Note: the PDK is modified. The flow below ran on ASAP7 with modified .lib files, in which the cells' delays, pin capacitances and power were randomly rescaled. The results are therefore not those of the original ASAP7. The other PDK files (.lef, .gds, wire RC) are unchanged.

File: src/rtl/dm_bridge.sv
// dm_bridge: M-stage data-memory bridge turning byte/half/word loads/stores into a word-addressed,
// byte-enabled req/ack access. Define DM_BRIDGE_TIMEOUT_EN to enable the ack watchdog.
module dm_bridge #(
    parameter int unsigned ADDR_W  = 14,
    parameter int unsigned TIMEOUT = 255
) (
    input  logic              clk,
    input  logic              reset,
    input  logic              req_valid,
    input  logic              req_write,
    input  logic [1:0]        req_size,
    input  logic              req_sign,
    input  logic [ADDR_W-1:0] req_addr,
    input  logic [31:0]       req_wdata,
    output logic              stall,
    output logic              done,
    output logic [31:0]       rdata,
    output logic              misalign,
    output logic              timeout,
    output logic              mem_req,
    output logic              mem_we,
    output logic [3:0]        mem_be,
    output logic [ADDR_W-3:0] mem_addr,
    output logic [31:0]       mem_wdata,
    input  logic              mem_ack,
    input  logic [31:0]       mem_rdata
);

    typedef enum logic [1:0] {StIdle, StWait, StDone} state_e;

    state_e            state_q, state_d;
    logic              mem_req_q, mem_req_d;
    logic              mem_we_q, mem_we_d;
    logic [3:0]        mem_be_q, mem_be_d;
    logic [ADDR_W-3:0] mem_addr_q, mem_addr_d;
    logic [31:0]       mem_wdata_q, mem_wdata_d;
    logic [1:0]        size_q, size_d;
    logic              sign_q, sign_d;
    logic [1:0]        off_q, off_d;
    logic [31:0]       rdata_q, rdata_d;
    logic              misalign_q, misalign_d;
    logic              tmo_hit;

    logic              req_misaligned;
    logic [3:0]        req_be;
    logic [31:0]       req_wdata_rep;
    logic [7:0]        lane_b;
    logic [15:0]       lane_h;
    logic [31:0]       load_data;

    assign req_misaligned = (req_size == 2'd3)
                          || ((req_size == 2'd1) && req_addr[0])
                          || ((req_size == 2'd2) && (req_addr[1:0] != 2'b00));

    always_comb begin
        req_be        = 4'b1111;
        req_wdata_rep = req_wdata;
        case (req_size)
            2'd0: begin
                req_be        = 4'b0001 << req_addr[1:0];
                req_wdata_rep = {4{req_wdata[7:0]}};
            end
            2'd1: begin
                req_be        = req_addr[1] ? 4'b1100 : 4'b0011;
                req_wdata_rep = {2{req_wdata[15:0]}};
            end
            default: ;
        endcase
    end

    // Lane select uses the offset latched at issue, not the live request.
    always_comb begin
        case (off_q)
            2'd1:    lane_b = mem_rdata[15:8];
            2'd2:    lane_b = mem_rdata[23:16];
            2'd3:    lane_b = mem_rdata[31:24];
            default: lane_b = mem_rdata[7:0];
        endcase
        lane_h = off_q[1] ? mem_rdata[31:16] : mem_rdata[15:0];
        case (size_q)
            2'd0:    load_data = {{24{sign_q & lane_b[7]}}, lane_b};
            2'd1:    load_data = {{16{sign_q & lane_h[15]}}, lane_h};
            default: load_data = mem_rdata;
        endcase
    end

    always_comb begin
        state_d     = state_q;
        mem_req_d   = mem_req_q;
        mem_we_d    = mem_we_q;
        mem_be_d    = mem_be_q;
        mem_addr_d  = mem_addr_q;
        mem_wdata_d = mem_wdata_q;
        size_d      = size_q;
        sign_d      = sign_q;
        off_d       = off_q;
        rdata_d     = rdata_q;
        misalign_d  = misalign_q;
        case (state_q)
            StIdle: begin
                if (req_valid) begin
                    if (req_misaligned) begin
                        state_d    = StDone;
                        misalign_d = 1'b1;
                        rdata_d    = '0;
                    end else begin
                        state_d     = StWait;
                        mem_req_d   = 1'b1;
                        mem_we_d    = req_write;
                        mem_be_d    = req_be;
                        mem_addr_d  = req_addr[ADDR_W-1:2];
                        mem_wdata_d = req_wdata_rep;
                        size_d      = req_size;
                        sign_d      = req_sign;
                        off_d       = req_addr[1:0];
                    end
                end
            end
            StWait: begin
                if (mem_ack) begin
                    state_d   = StDone;
                    mem_req_d = 1'b0;
                    rdata_d   = mem_we_q ? 32'h0 : load_data;
                end else if (tmo_hit) begin
                    state_d   = StDone;
                    mem_req_d = 1'b0;
                    rdata_d   = '0;
                end
            end
            StDone: begin
                state_d    = StIdle;
                misalign_d = 1'b0;
            end
            default: state_d = StIdle;
        endcase
    end

    always_ff @(posedge clk or negedge reset) begin
        if (!reset) begin
            state_q     <= StIdle;
            mem_req_q   <= 1'b0;
            mem_we_q    <= 1'b0;
            mem_be_q    <= '0;
            mem_addr_q  <= '0;
            mem_wdata_q <= '0;
            size_q      <= '0;
            sign_q      <= 1'b0;
            off_q       <= '0;
            rdata_q     <= '0;
            misalign_q  <= 1'b0;
        end else begin
            state_q     <= state_d;
            mem_req_q   <= mem_req_d;
            mem_we_q    <= mem_we_d;
            mem_be_q    <= mem_be_d;
            mem_addr_q  <= mem_addr_d;
            mem_wdata_q <= mem_wdata_d;
            size_q      <= size_d;
            sign_q      <= sign_d;
            off_q       <= off_d;
            rdata_q     <= rdata_d;
            misalign_q  <= misalign_d;
        end
    end

`ifdef DM_BRIDGE_TIMEOUT_EN
    localparam int unsigned CntW = (TIMEOUT > 256) ? $clog2(TIMEOUT) : 8;

    logic [CntW-1:0] cnt_q, cnt_d;
    logic            tmo_q, tmo_d;

    // Counter is held at zero outside WAIT, so every WAIT entry starts from zero.
    assign tmo_hit = (state_q == StWait) && !mem_ack && (cnt_q == CntW'(TIMEOUT - 1));

    always_comb begin
        cnt_d = (state_q == StWait) ? cnt_q + 1'b1 : '0;
        tmo_d = tmo_q;
        if (tmo_hit) begin
            tmo_d = 1'b1;
        end else if (state_q == StDone) begin
            tmo_d = 1'b0;
        end
    end

    always_ff @(posedge clk or negedge reset) begin
        if (!reset) begin
            cnt_q <= '0;
            tmo_q <= 1'b0;
        end else begin
            cnt_q <= cnt_d;
            tmo_q <= tmo_d;
        end
    end

    assign timeout = tmo_q;
`else
    logic unused_timeout_cfg;

    assign unused_timeout_cfg = ^TIMEOUT;
    assign tmo_hit            = 1'b0;
    assign timeout            = 1'b0;
`endif

    assign stall     = req_valid && (state_q != StDone);
    assign done      = (state_q == StDone);
    assign rdata     = rdata_q;
    assign misalign  = misalign_q;
    assign mem_req   = mem_req_q;
    assign mem_we    = mem_we_q;
    assign mem_be    = mem_be_q;
    assign mem_addr  = mem_addr_q;
    assign mem_wdata = mem_wdata_q;

endmodule

File: config.mk
export PLATFORM = asap7
export DESIGN_NAME = dm_bridge
export DESIGN_NICKNAME = d
export VERILOG_FILES = /design/src/rtl/dm_bridge.sv
export SDC_FILE = /design/constraint.sdc
export NUM_CORES = 1
export LEC_CHECK = 0
export BC_NLDM_LIB_FILES = /design/modified/asap7sc7p5t_AO_RVT_FF_nldm_211120.lib /design/modified/asap7sc7p5t_INVBUF_RVT_FF_nldm_220122.lib /design/modified/asap7sc7p5t_OA_RVT_FF_nldm_211120.lib /design/modified/asap7sc7p5t_SIMPLE_RVT_FF_nldm_211120.lib /design/modified/asap7sc7p5t_SEQ_RVT_FF_nldm_220123.lib
export BUFFER_PORTS_ARGS = -buffer_cell BUFx2_ASAP7_75t_R
export CAP_MARGIN = 15
export CELL_PAD_IN_SITES_DETAIL_PLACEMENT = 1
export CELL_PAD_IN_SITES_GLOBAL_PLACEMENT = 1
export CORE_MARGIN = 2.5
export CORE_UTILIZATION = 37
export CORNER = BC
export CTS_BUF_LIST = BUFx4_ASAP7_75t_R BUFx8_ASAP7_75t_R BUFx16f_ASAP7_75t_R
export CTS_CLUSTER_SIZE = 10
export DETAILED_ROUTE_END_ITERATION = 8
export PLACE_DENSITY = 0.88
export SLEW_MARGIN = 20
export SYNTH_ARGS = -nofsm -noshare
export SYNTH_HDL_FRONTEND = slang
export SYNTH_SLANG_ARGS = --single-unit
File: constraint.sdc
# times in ps, capacitances in fF
create_clock -name clk -period 250 [get_ports clk]
set_clock_uncertainty 20 [all_clocks]
set_input_delay 62.5 -clock clk [delete_from_list [all_inputs] [get_ports clk]]
set_output_delay 62.5 -clock clk [all_outputs]
set_load 5 [all_outputs]
File: asap7_excerpts/config.mk
# Excerpt of asap7/config.mk
# The design's config.mk overrides what is set with ?=.
export DONT_USE_CELLS          = *x1p*_ASAP7* *xp*_ASAP7*
export DONT_USE_CELLS          += SDF* ICG*
export PLACE_DENSITY ?= 0.60
export MIN_ROUTING_LAYER       ?= M2
export MIN_CLK_ROUTING_LAYER   ?= M4
export MAX_ROUTING_LAYER       ?= M7
File: asap7_excerpts/tech.lef
# Excerpt of asap7/lef/asap7_tech_1x_201209.lef
LAYER M2
  TYPE ROUTING ;
  DIRECTION HORIZONTAL ;
  WIDTH 0.018 ;
  PITCH 0.045 0.036 ;
END M2
LAYER M3
  TYPE ROUTING ;
  DIRECTION VERTICAL ;
  PITCH 0.036 ;
  WIDTH 0.018 ;
END M3
LAYER M4
  TYPE ROUTING ;
  DIRECTION HORIZONTAL ;
  PITCH 0.048 ;
  WIDTH 0.024 ;
END M4
LAYER M5
  TYPE ROUTING ;
  DIRECTION VERTICAL ;
  PITCH 0.048 ;
  WIDTH 0.024 ;
END M5
LAYER M6
  TYPE ROUTING ;
  DIRECTION HORIZONTAL ;
  PITCH 0.064 ;
  WIDTH 0.032 ;
END M6
LAYER M7
  TYPE ROUTING ;
  DIRECTION VERTICAL ;
  PITCH 0.064 ;
  WIDTH 0.032 ;
  TYPE ROUTING ;
  DIRECTION VERTICAL ;
END M7
# Excerpt of asap7/lef/asap7sc7p5t_28_R_1x_220121a.lef
SITE asap7sc7p5t
  CLASS CORE ;
  SIZE 0.054 BY 0.270 ;
END asap7sc7p5t
File: asap7_excerpts/setRC.tcl
# Excerpt of asap7/setRC.tcl
# Resistance in kohm and capacitance in fF, per um of wire. Final timing uses extracted values instead.
set_layer_rc -layer M2 -resistance 4.62311E-02 -capacitance 1.84542E-01
set_layer_rc -layer M3 -resistance 3.63251E-02 -capacitance 1.53955E-01
set_layer_rc -layer M4 -resistance 2.03083E-02 -capacitance 1.89434E-01
set_layer_rc -layer M5 -resistance 1.93005E-02 -capacitance 1.71593E-01
set_layer_rc -layer M6 -resistance 1.18619E-02 -capacitance 1.76146E-01
set_layer_rc -layer M7 -resistance 1.25311E-02 -capacitance 1.47030E-01
set_wire_rc -signal -resistance 3.23151E-02 -capacitance 1.73323E-01
set_wire_rc -clock -resistance 5.13971E-02 -capacitance 1.44549E-01
File: asap7_excerpts/modified/cells.lib
/* Modified .lib (not the original ASAP7 values) */
/* An excerpt, not the whole library; the values are the modified ones that the flow read. Cells:
   for some kinds of gate, the type with the most total area after synthesis of the first run. It
   also covers part of the worst setup path after layout of the first run. Delay tables are given
   for some arcs of that path, cut to the rows and columns near its slews and loads. Further tables
   are examples, with their first few index points only. Units and nominal conditions, the same in
   each file, are given once. Everything else is left out. */
/* /design/modified/asap7sc7p5t_AO_RVT_FF_nldm_211120.lib (modified) */
library (asap7sc7p5t_AO_RVT_FF_nldm_211120) {
  delay_model : table_lookup;
  capacitive_load_unit (1,ff);
  leakage_power_unit : "1pW";
  time_unit : "1ps";
  voltage_unit : "1V";
  input_threshold_pct_fall : 50;
  input_threshold_pct_rise : 50;
  nom_voltage : 0.77;
  output_threshold_pct_fall : 50;
  output_threshold_pct_rise : 50;
  slew_lower_threshold_pct_fall : 10;
  slew_lower_threshold_pct_rise : 10;
  slew_upper_threshold_pct_fall : 90;
  slew_upper_threshold_pct_rise : 90;
  lu_table_template (delay_template_7x7_x1) {
    variable_1 : input_net_transition;
    variable_2 : total_output_net_capacitance;
  }
  power_lut_template (power_template_7x7_x1) {
    variable_1 : input_transition_time;
    variable_2 : total_output_net_capacitance;
  }
  cell (AOI21x1_ASAP7_75t_R) {
    area : 0.11664;
    leakage_power () {
      value : 139.771;
    }
    pin (Y) {
      direction : output;
      function : "(!A1 * !B) + (!A2 * !B)";
      max_capacitance : 23.04;
      timing () {
        related_pin : "A1";
        timing_sense : negative_unate;
        timing_type : combinational;
        cell_rise (delay_template_7x7_x1) {
          index_1 ("5, 10");
          index_2 ("0.36, 0.72, 1.44");
          values ( \
            "4.95356, 5.81363, 7.45236", \
            "5.73393, 6.69007, 8.35719" \
          );
        }
      }
      internal_power () {
        related_pin : "B";
        when : "(!A1 * !A2)";
        rise_power (power_template_7x7_x1) {
          index_1 ("5, 10, 20");
          index_2 ("0.36, 0.72");
          values ( \
            "0.3248, 0.329582", \
            "0.319334, 0.321987", \
            "0.323579, 0.324528" \
          );
        }
      }
    }
    pin (A1) {
      direction : input;
      capacitance : 1.54974;
    }
    pin (A2) {
      direction : input;
      capacitance : 1.36221;
    }
    pin (B) {
      direction : input;
      capacitance : 1.55202;
    }
  }
}
/* /design/modified/asap7sc7p5t_INVBUF_RVT_FF_nldm_220122.lib (modified) */
library (asap7sc7p5t_INVBUF_RVT_FF_nldm_211120) {
  lu_table_template (delay_template_7x7_x1) {
    variable_1 : input_net_transition;
    variable_2 : total_output_net_capacitance;
  }
  cell (BUFx2_ASAP7_75t_R) {
    area : 0.0729;
    leakage_power () {
      value : 87.8484;
    }
    pin (Y) {
      direction : output;
      function : "A";
      max_capacitance : 92.16;
    }
    pin (A) {
      direction : input;
      capacitance : 0.703991;
    }
  }
  cell (BUFx3_ASAP7_75t_R) {
    area : 0.08748;
    pin (Y) {
      direction : output;
      function : "A";
      max_capacitance : 92.16;
      timing () {
        related_pin : "A";
        timing_sense : positive_unate;
        timing_type : combinational;
        cell_fall (delay_template_7x7_x1) {
          index_1 ("20, 40");
          index_2 ("2.88, 5.76");
          values ( \
            "20.1446, 23.1036", \
            "25.2809, 28.3712" \
          );
        }
      }
    }
    pin (A) {
      direction : input;
      capacitance : 0.846086;
    }
  }
  cell (BUFx6f_ASAP7_75t_R) {
    area : 0.1458;
    pin (Y) {
      direction : output;
      function : "A";
      max_capacitance : 184.32;
      timing () {
        related_pin : "A";
        timing_sense : positive_unate;
        timing_type : combinational;
        cell_fall (delay_template_7x7_x1) {
          index_1 ("5, 10, 20");
          index_2 ("2.88, 5.76");
          values ( \
            "12.7117, 14.4894", \
            "14.568, 16.3327", \
            "17.9203, 19.7123" \
          );
        }
      }
    }
    pin (A) {
      direction : input;
      capacitance : 1.62646;
    }
  }
  cell (INVx1_ASAP7_75t_R) {
    area : 0.04374;
    leakage_power () {
      value : 58.0568;
    }
    pin (Y) {
      direction : output;
      function : "!A";
      max_capacitance : 46.08;
      timing () {
        related_pin : "A";
        timing_sense : negative_unate;
        timing_type : combinational;
        cell_rise (delay_template_7x7_x1) {
          index_1 ("5, 10, 20");
          index_2 ("0.72, 1.44, 2.88");
          values ( \
            "5.40546, 7.46082, 11.4855", \
            "6.94372, 9.21103, 13.2176", \
            "9.12066, 12.1323, 16.878" \
          );
        }
      }
    }
    pin (A) {
      direction : input;
      capacitance : 0.827296;
    }
  }
}
/* /design/modified/asap7sc7p5t_OA_RVT_FF_nldm_211120.lib (modified) */
library (asap7sc7p5t_OA_RVT_FF_nldm_211120) {
  lu_table_template (delay_template_7x7_x1) {
    variable_1 : input_net_transition;
    variable_2 : total_output_net_capacitance;
  }
  cell (OA211x2_ASAP7_75t_R) {
    area : 0.11664;
    leakage_power () {
      value : 140.634;
    }
    pin (Y) {
      direction : output;
      function : "(A1 * B * C) + (A2 * B * C)";
      max_capacitance : 92.16;
    }
    pin (A1) {
      direction : input;
      capacitance : 0.541166;
    }
    pin (A2) {
      direction : input;
      capacitance : 0.570419;
    }
    pin (B) {
      direction : input;
      capacitance : 0.437017;
    }
    pin (C) {
      direction : input;
      capacitance : 0.447261;
    }
  }
  cell (OA21x2_ASAP7_75t_R) {
    area : 0.10206;
    pin (Y) {
      direction : output;
      function : "(A1 * B) + (A2 * B)";
      max_capacitance : 92.16;
      timing () {
        related_pin : "A1";
        timing_sense : positive_unate;
        timing_type : combinational;
        cell_fall (delay_template_7x7_x1) {
          index_1 ("10, 20");
          index_2 ("1.44, 2.88");
          values ( \
            "20.2223, 23.0004", \
            "22.6853, 25.4548" \
          );
        }
      }
    }
    pin (A1) {
      direction : input;
      capacitance : 0.618357;
    }
    pin (A2) {
      direction : input;
      capacitance : 0.64849;
    }
    pin (B) {
      direction : input;
      capacitance : 0.636321;
    }
  }
}
/* /design/modified/asap7sc7p5t_SIMPLE_RVT_FF_nldm_211120.lib (modified) */
library (asap7sc7p5t_SIMPLE_RVT_FF_nldm_250407) {
  lu_table_template (delay_template_7x7) {
    variable_1 : input_net_transition;
    variable_2 : total_output_net_capacitance;
  }
  power_lut_template (power_template_7x7) {
    variable_1 : input_transition_time;
    variable_2 : total_output_net_capacitance;
  }
  cell (AND2x2_ASAP7_75t_R) {
    area : 0.08748;
    cell_leakage_power : 147.137;
    leakage_power () {
      value : 147.137;
    }
    pin (Y) {
      direction : output;
      function : "(A * B)";
      max_capacitance : 92.16;
      timing () {
        related_pin : "A";
        timing_sense : positive_unate;
        timing_type : combinational;
        cell_rise (delay_template_7x7) {
          index_1 ("5, 10, 20");
          index_2 ("1.44, 2.88");
          values ( \
            "12.021, 14.0794", \
            "12.8234, 14.8798", \
            "14.2554, 16.3227" \
          );
        }
      }
      internal_power () {
        related_pin : "B";
        rise_power (power_template_7x7) {
          index_1 ("5, 10, 20");
          index_2 ("1.44, 2.88");
          values ( \
            "0.479303, 0.495309", \
            "0.472056, 0.486046", \
            "0.462935, 0.471589" \
          );
        }
      }
    }
    pin (A) {
      direction : input;
      capacitance : 0.63339;
    }
    pin (B) {
      direction : input;
      capacitance : 0.646252;
    }
  }
  cell (NAND2x1_ASAP7_75t_R) {
    area : 0.08748;
    cell_leakage_power : 81.7855;
    leakage_power () {
      value : 81.7855;
    }
    pin (Y) {
      direction : output;
      function : "(!A) + (!B)";
      max_capacitance : 46.08;
      timing () {
        related_pin : "A";
        timing_sense : negative_unate;
        timing_type : combinational;
        cell_rise (delay_template_7x7) {
          index_1 ("5, 10");
          index_2 ("0.72, 1.44, 2.88");
          values ( \
            "9.30593, 11.7086, 16.3792", \
            "11.2728, 13.6898, 18.3922" \
          );
        }
      }
    }
    pin (A) {
      direction : input;
      capacitance : 1.33794;
    }
    pin (B) {
      direction : input;
      capacitance : 1.33988;
    }
  }
  cell (OR4x1_ASAP7_75t_R) {
    area : 0.10206;
    cell_leakage_power : 105.85;
    leakage_power () {
      value : 105.85;
    }
    pin (Y) {
      direction : output;
      function : "(A) + (B) + (C) + (D)";
      max_capacitance : 46.08;
      timing () {
        related_pin : "A";
        timing_sense : positive_unate;
        timing_type : combinational;
        cell_rise (delay_template_7x7) {
          index_1 ("5, 10");
          index_2 ("0.72, 1.44, 2.88");
          values ( \
            "15.2043, 18.3436, 24.2311", \
            "17.3768, 20.5198, 26.4245" \
          );
        }
      }
    }
    pin (A) {
      direction : input;
      capacitance : 0.913133;
    }
    pin (B) {
      direction : input;
      capacitance : 0.852967;
    }
    pin (C) {
      direction : input;
      capacitance : 0.851144;
    }
    pin (D) {
      direction : input;
      capacitance : 0.876316;
    }
  }
  cell (TIEHIx1_ASAP7_75t_R) {
    area : 0.04374;
    cell_leakage_power : 1.15889;
    leakage_power () {
      value : 1.15889;
    }
    pin (H) {
      direction : output;
      function : "1";
    }
  }
}
/* /design/modified/asap7sc7p5t_SEQ_RVT_FF_nldm_220123.lib (modified) */
library (asap7sc7p5t_SEQ_RVT_FF_nldm_220123) {
  lu_table_template (delay_template_7x7) {
    variable_1 : input_net_transition;
    variable_2 : total_output_net_capacitance;
  }
  power_lut_template (passive_power_template_7x1) {
    variable_1 : input_transition_time;
  }
  cell (DFFASRHQNx1_ASAP7_75t_R) {
    area : 0.37908;
    leakage_power () {
      value : 270.753;
    }
    pin (QN) {
      direction : output;
      function : "IQN";
      max_capacitance : 46.08;
      timing () {
        related_pin : "CLK";
        timing_sense : non_unate;
        timing_type : rising_edge;
        cell_fall (delay_template_7x7) {
          index_1 ("10, 20, 40");
          index_2 ("1.44, 2.88, 5.76");
          values ( \
            "57.5097, 66.1635, 79.3571", \
            "61.3402, 70.0058, 83.2001", \
            "67.0214, 75.6743, 88.8793" \
          );
        }
      }
    }
    pin (CLK) {
      direction : input;
      capacitance : 0.558499;
      internal_power () {
        when : "(!D * !RESETN * !SETN * !QN)";
        rise_power (passive_power_template_7x1) {
          index_1 ("5, 10");
          values ( \
            "0.244185, 0.240652" \
          );
        }
      }
    }
    pin (D) {
      direction : input;
      capacitance : 0.692006;
    }
    pin (RESETN) {
      direction : input;
      capacitance : 0.891229;
    }
    pin (SETN) {
      direction : input;
      capacitance : 1.29255;
    }
    ff (IQN,IQNN) {
      clear : "!SETN";
      clocked_on : "CLK";
      next_state : "!D";
      preset : "!RESETN";
    }
  }
}
# results with the modified .lib
**Cells and area after synthesis of the first run, for the excerpt's cell types**

Cells by type:

| cell type | number | area (sq um) |
|---|---|---|
| DFFASRHQNx1 | 90 | 34.117 |
| AND2x2 | 54 | 4.724 |
| AOI21x1 | 40 | 4.666 |
| INVx1 | 101 | 4.418 |
| NAND2x1 | 34 | 2.974 |
| OA211x2 | 25 | 2.916 |
| OA21x2 | 26 | 2.654 |
| BUFx2 | 34 | 2.479 |
| OR4x1 | 16 | 1.633 |
| BUFx6f | 3 | 0.437 |
| BUFx3 | 3 | 0.262 |
| TIEHIx1 | 1 | 0.044 |
| other types (17) | 101 | 11.372 |
| total | 528 | 72.696 |

**Worst setup path after layout of the first run, arc by arc**

With extracted wires. A load is pins plus wire; the timer also models wire resistance, so a delay can differ from the table's value at that load.

- Path kind: register to output
- Launch clock arrival: 55.6 ps

Arcs:

| cell type | timing arc | edge in and out | wire delay to the input (ps) | input transition (ps) | fanout | load capacitance (fF) | cell delay (ps) |
|---|---|---|---|---|---|---|---|
| DFFASRHQNx1 | CLK to QN | rise to fall | 0.0 | 22.9 | 2 | 1.96 | 65.2 |
| BUFx3 | A to Y | fall to fall | 0.2 | 30.7 | 4 | 4.85 | 24.7 |
| OA21x2 | A1 to Y | fall to fall | 0.2 | 13.8 | 1 | 2.01 | 22.1 |
| BUFx6f | A to Y | fall to fall | 0.3 | 11.0 | 1 | 5.33 | 16.1 |

- Data arrival time: 185.1 ps
- Data required time: 167.5 ps
- Setup slack: -17.6 ps

# results with the modified .lib
==> results of run 1 <==
## worst paths after layout
check                                      to  slack (ps)           from  depth (start not counted)
worst max-delay path                    stall         -18     state_q[1]                          3
worst min-delay path                  mem_req           4        mem_ack                          3
worst max register to register      rdata[26]           4     state_q[0]                          6
worst min register to register  mem_wdata[24]          34  mem_wdata[24]                          1
max in group asynchronous       mem_wdata[26]         149          reset                          3
min in group asynchronous         mem_addr[6]           6          reset                          3
## sequential cells by signal (all words and copies together), names as in the netlist
register   flops
mem_req        1
mem_wdata     32
sign_q         1
misalign       1
rdata         32
mem_addr      12
mem_be         4
state_q        2
size_q         2
mem_we         1
off_q          2
## cell families (layout without fill, tap and decap cells)
group                  after synthesis  count (layout)  synth area share, %
AOI/OAI and AO/OA                  167             167                 26.4
buffers and inverters              141             402                 10.4
and+or+nand+nor                    128             128                 16.1
DFF                                 90              90                 46.9
other                                2              91                0.120
## metal layers
metal	routed length (um)	GRT usage, %
M6	0	0
M2	748	13.7
M5	144	3.34
M3	1140	14.6
M7	0	0
M4	330	5.29
## worst min-delay path, delay by kind of cell
kind | cells | cell delay, ps
AO/OA/AOI/OAI | 2 | 21
buffers and inverters | 1 | 17
## through the flow
step	instance area (um^2)	hold WS, ps	cells	total power (uW)
6_report	101	3.53	980	2180
3_3_place_gp	92.7	31.9	888	1770
5_1_grt	101	0.429	980	2270
2_1_floorplan	76.6	19.3	617	1480
4_1_cts	97.3	3.13	940	2100
3_5_place_dp	92.7	31.9	888	1790
## timing repair
action	CTS	global route
cloned	0	1
hold endpoints to repair	29	6
pin swaps	2	0
resized for setup	7	13
hold buffers	29	1
setup endpoints to repair	4	48
setup buffers	7	38
## area by class of cell
class | instances | area, um^2 | share of cell area [%]
inverters | 101 | 4.45 | 4.40
flip-flops and latches | 90 | 34.1 | 33.8
repair buffers | 285 | 22.9 | 22.7
clock buffers | 12 | 1.30 | 1.29
multi-input cells | 295 | 31.0 | 30.7
tie cells | 91 | 3.98 | 3.94
well taps | 102 | 2.97 | 2.95
clock inverters | 4 | 0.321 | 0.318
## layout by cell type (no fill, tap or decap), drive strengths merged, types with 3 or more instances in the layout
master and n:
AND4 10, TIEHI 90, AO21 44, OA21 26, AO221 16, AND3 4
AO222 7, AOI21 40, AND2 54, INV 105, BUF 297, OR4 16
OR3 6, NAND2 35, OA211 25, AO211 3, DFFASRHQN 90
## power breakdown
group / internal (uW) / leakage [uW] / switching [uW] / total [uW]
Combinational: 425 / 0.0565 / 819 / 1240
Clock: 80.3 / 0.00141 / 213 / 294
Sequential: 533 / 0.0144 / 108 / 641
==> flow_summary_export.csv, run 1 <==
group,metric,value,unit
global_routing,grt_util_all_layers,7.50,%
floorplan,die_x,19.0,um
routing,wl_per_cell,2.41,um
logic_synthesis,synth_common_cells,"INVx1 (101), DFFASRHQNx1 (90), AND2x2 (54), AO21x1 (44), AOI21x1 (40)",
worst_setup_path,required,168,ps
sta,setup_slack,-17.6,ps
global_routing,grt_max_degree,48,
worst_setup_path,slowest_stage,"DFFASRHQNx1",
sta,fin_crit_sh,107,%
global_routing,grt_first_pass_wirelength,3.40,mm
clock_tree,cts_sinks,90,
sta,timing.fmax,3.74,GHz
cells_and_area,diodes,0,
cells_and_area,syn2layout_area_growth,38.9,%
floorplan,start_util,37.9,%
logic_synthesis,syn_area,72.7,um^2
worst_setup_path,critPathCaptureType,"output port",
worst_setup_path,worst_setup_path_start_kind,"register",
floorplan,core-area,192,um^2
sta,grt_setup_unrepaired,"true",
min_path,hold_class,"in -> reg",
logic_synthesis,yosysMostFrequentCell,"INVx1",
clock_tree,root_buffer,"BUFx4",
worst_setup_path,path_buf_inv,2,
routing,drtIter0Drc,190,
worst_setup_path,path_cells,"BUFx3 > OA21x2 > BUFx6f",
worst_setup_path,critical_path_arrival,185,ps
global_routing,grt_pass1_vias,6005,
logic_synthesis,seq_area_frac_synth,46.9,%
logic_synthesis,synth_flop_cell,"DFFASRHQNx1",
logic_synthesis,syn_inst,528,
status,status,"complete, but fails checks",
clock_tree,clock_path_buffers,2,
status,violations,"setup timing",
sta,timing.slew.headroom,50.2,%
floorplan,die_h,19.0,um
pwr,p_leak,0.0724,uW
logic_synthesis,synth_top_cell_by_area,"DFFASRHQNx1",
clock_tree,clk_pin_slew,25,ps
pwr,vdd_drop_max,4.96,mV
worst_setup_path,critPathTopFamily,"flip-flops",
cells_and_area,fill_cells,1406,
placement,pre_cts_ws,-11.2,ps
clock_tree,numCtsBuffers,9,
sta,tns,-32.7,ps
logic_synthesis,yosys.area.top_type_share,46.9,%
placement,gp_congestion,0.558,
floorplan,rows,51,
cells_and_area,final_core_util,52.6,%
routing,firstDrtPassIters,4,
floorplan,ios,172,
cells_and_area,drive_gt1_share,48.1,%
clock_tree,tritoncts,"built",
floorplan,fp.dieArea,362,um^2
logic_synthesis,ys_types,29,
logic_synthesis,avgSynthCellArea,0.138,um^2
routing,route.detailed.drc,0,
logic_synthesis,ys_warn_count,1,
sta,final-hold-violation-count,0,
placement,hpwlAfterDp,1.81,mm
placement,numPortBuffers,170,
sta,min_period,268,ps
routing,vias,6332,
global_routing,overflow,0,
worst_setup_path,slowest_delay,65,ps
pwr,powerDensity,21600,mW/mm^2
worst_setup_path,worst-path-max-fanout,4,
sta,worst_pin_slew,159,ps
logic_synthesis,async_reset_ff_share,100,%
routing,finalWirelength,2.36,mm
logic_synthesis,ys_ff_latch,90,
clock_tree,clk_latency,58,ps
sta,slew_violations,0,
run,max_cap_violations,0,
logic_synthesis,yosys-top-cells-area,"DFFASRHQNx1 (47%), AND2x2 (6.5%), AOI21x1 (6.4%)",
clock_tree,h-tree-depth,3,
worst_setup_path,crit_type,"reg -> out",
routing,via_per_inst,6.46,
routing,drtAntennaViolNets,0,
sta,finalSetupViolations,2,
cells_and_area,layout.nets,959,
(Power assumes the default switching activity.)
==> run 2: changes to the inputs <==
==> constraint.sdc (replaced) <==
# times in ps, capacitances in fF
create_clock -name clk -period 250 [get_ports clk]
set_clock_uncertainty 20 [all_clocks]
set_input_delay 37.5 -clock clk [delete_from_list [all_inputs] [get_ports clk]]
set_output_delay 37.5 -clock clk [all_outputs]
set_load 5 [all_outputs]
# results with the modified .lib
==> flow_summary_export.csv, run 2 (synthesis gave the netlist of run 1 again) <==
group,metric,value,unit
status,status,"complete, no violations",
worst_setup_path,path_cells,"BUFx6f > OA21x2 > BUFx6f",
pwr,vdd_drop_max,4.45,mV
routing,drtAntennaViolNets,0,
global_routing,grt_util_all_layers,8.64,%
worst_setup_path,worst_setup_path_start_kind,"register",
routing,dr_wl_m3,1.35,mm
placement,place_area,91.9,um^2
routing,wl_per_cell,2.49,um
cells_and_area,finalInstanceArea,106,um^2
cells_and_area,final_common_cell,"BUFx2",
routing,vias,6797,
pwr,powerDensity,20300,mW/mm^2
floorplan,core-area,192,um^2
routing,dr_wl_m4,314,um
placement,numPortBuffers,170,
clock_tree,clk_latency,55,ps
floorplan,fp.dieArea,362,um^2
sta,finalSetupViolations,0,
sta,worst_pin_slew,121,ps
sta,min_period,247,ps
worst_setup_path,crit_type,"reg -> out",
global_routing,grt_max_degree,33,
worst_setup_path,slowest_stage,"DFFASRHQNx1",
clock_tree,tritoncts,"built",
routing,route.detailed.drc,0,
worst_setup_path,r2r_slack,4,ps
worst_setup_path,worst-path-max-fanout,5,
clock_tree,root_buffer,"BUFx4",
sta,timing.slew.headroom,62.3,%
cells_and_area,drive_gt1_share,52.3,%
routing,wl_m2,834,um
global_routing,grt_first_pass_wirelength,3.93,mm
clock_tree,clk_pin_slew,24,ps
routing,firstDrtPassIters,4,
cells_and_area,layout_common_cells,"BUFx2 (330), INVx1 (99), DFFASRHQNx1 (90), TIEHIx1 (90), AND2x2 (53)",
min_path,hold_class,"in -> reg",
floorplan,start_util,37.9,%
placement,hpwlAfterDp,1.80,mm
sta,timing.fmax,4.05,GHz
pwr,p_clk_share,13.3,%
routing,highest_layer,"M5",
clock_tree,cts_sinks,90,
sta,fin_crit_sh,98.7,%
floorplan,die_x,19.0,um
pwr,power.switching,1140,uW
worst_setup_path,crit_path_frequent_cell,"BUFx6f",
cells_and_area,layout.nets,1038,
pwr,pwr-share-seq,31.0,%
floorplan,rows,51,
floorplan,die_h,19.0,um
cells_and_area,diodes,0,
pwr,p_int,1010,uW
pwr,p_leak,0.0733,uW
pwr,p_comb_share,55.7,%
sta,whs,3.48,ps
clock_tree,h-tree-depth,3,
worst_setup_path,critPathCaptureType,"output port",
worst_setup_path,required,193,ps
sta,final-hold-violation-count,0,
sta,grt_setup_unrepaired,"true",
global_routing,grt_pass1_vias,6880,
placement,gp_congestion,0.569,
floorplan,ios,172,
sta,slew_violations,0,
global_routing,overflow,0,
routing,drtIter0Drc,151,
clock_tree,clock_path_buffers,2,
cells_and_area,syn2layout_area_growth,45.7,%
run,max_cap_violations,0,
worst_setup_path,critical_path_arrival,189,ps
routing,finalWirelength,2.64,mm
worst_setup_path,slowest_delay,72,ps
pwr,swShare,53.0,%
clock_tree,numCtsBuffers,9,
routing,via_per_inst,6.42,
==> run 2: cell types whose count changed in the layout (fill, tap and decap cells not counted), sizes merged <==
cell	before	now
INV	105	103
BUF	297	377
==> run 2: stage by stage <==
step	worst slack [ps]	power, uW	util [%]	instances	setup TNS (ps)
floorplan	8.94	1480	-	617	0
global placement	7.70	1770	47.9	876	0
detailed placement	6.05	1780	47.9	876	0
CTS	0.0648	2140	55.2	1058	0
global route	-3.79	2230	55.2	1058	-6.04
finish	3.23	2150	55.2	1058	0
==> run 2: worst paths after layout <==
| path | from | endpoint | cells past startpoint |
|---|---|---|---|
| min reg2reg | mem_wdata[16] | mem_wdata[16] | 1 |
| max | state_q[1] | stall | 3 |
| max in group asynchronous | reset | mem_addr[2] | 5 |
| min | req_size[1] | size_q[1] | 4 |
| max reg2reg | state_q[1] | rdata[27] | 6 |
| min in group asynchronous | reset | rdata[25] | 5 |
==> run 2: final cells by class <==
class	count	area (um^2)
fill	1465	85.9
sequential	90	34.1
multi-input combinational	295	31.0
timing repair buffer	364	27.9
inverter	101	4.45
tie	91	3.98
tap	102	2.97
clock buffer	13	1.40
clock inverter	2	0.160
==> run 2: repair_timing <==
action	4_1_cts	5_1_grt
hold endpoints to repair	96	0
hold buffers	162	0
pin swaps	0	2
setup endpoints to repair	2	7
setup buffers	5	0
resized for setup	6	2
==> run 2: worst max-delay path: cells and delay by family (launching register included) <==
family / cells / cell delay [ps]
compound gates: 1 / 21
buf+inv: 2 / 40
flops: 1 / 72
==> run 2: power by group through the flow <==
stage | Combinational, uW | Sequential, uW | Clock (uW)
2_1_floorplan | 828 | 655 | 0
3_3_place_gp | 1100 | 670 | 0
3_5_place_dp | 1110 | 675 | 0
4_1_cts | 1190 | 663 | 286
5_1_grt | 1250 | 674 | 301
6_report | 1200 | 666 | 287
==> run 2: metal layers <==
| metal | vias to the layer above | GRT usage (%) |
|---|---|---|
| M7 | - | 0 |
| M6 | 0 | 0 |
| M5 | 0 | 2.94 |
| M4 | 101 | 4.56 |
| M3 | 457 | 18.9 |
| M2 | 3716 | 15.6 |
| M1 | 2523 | - |
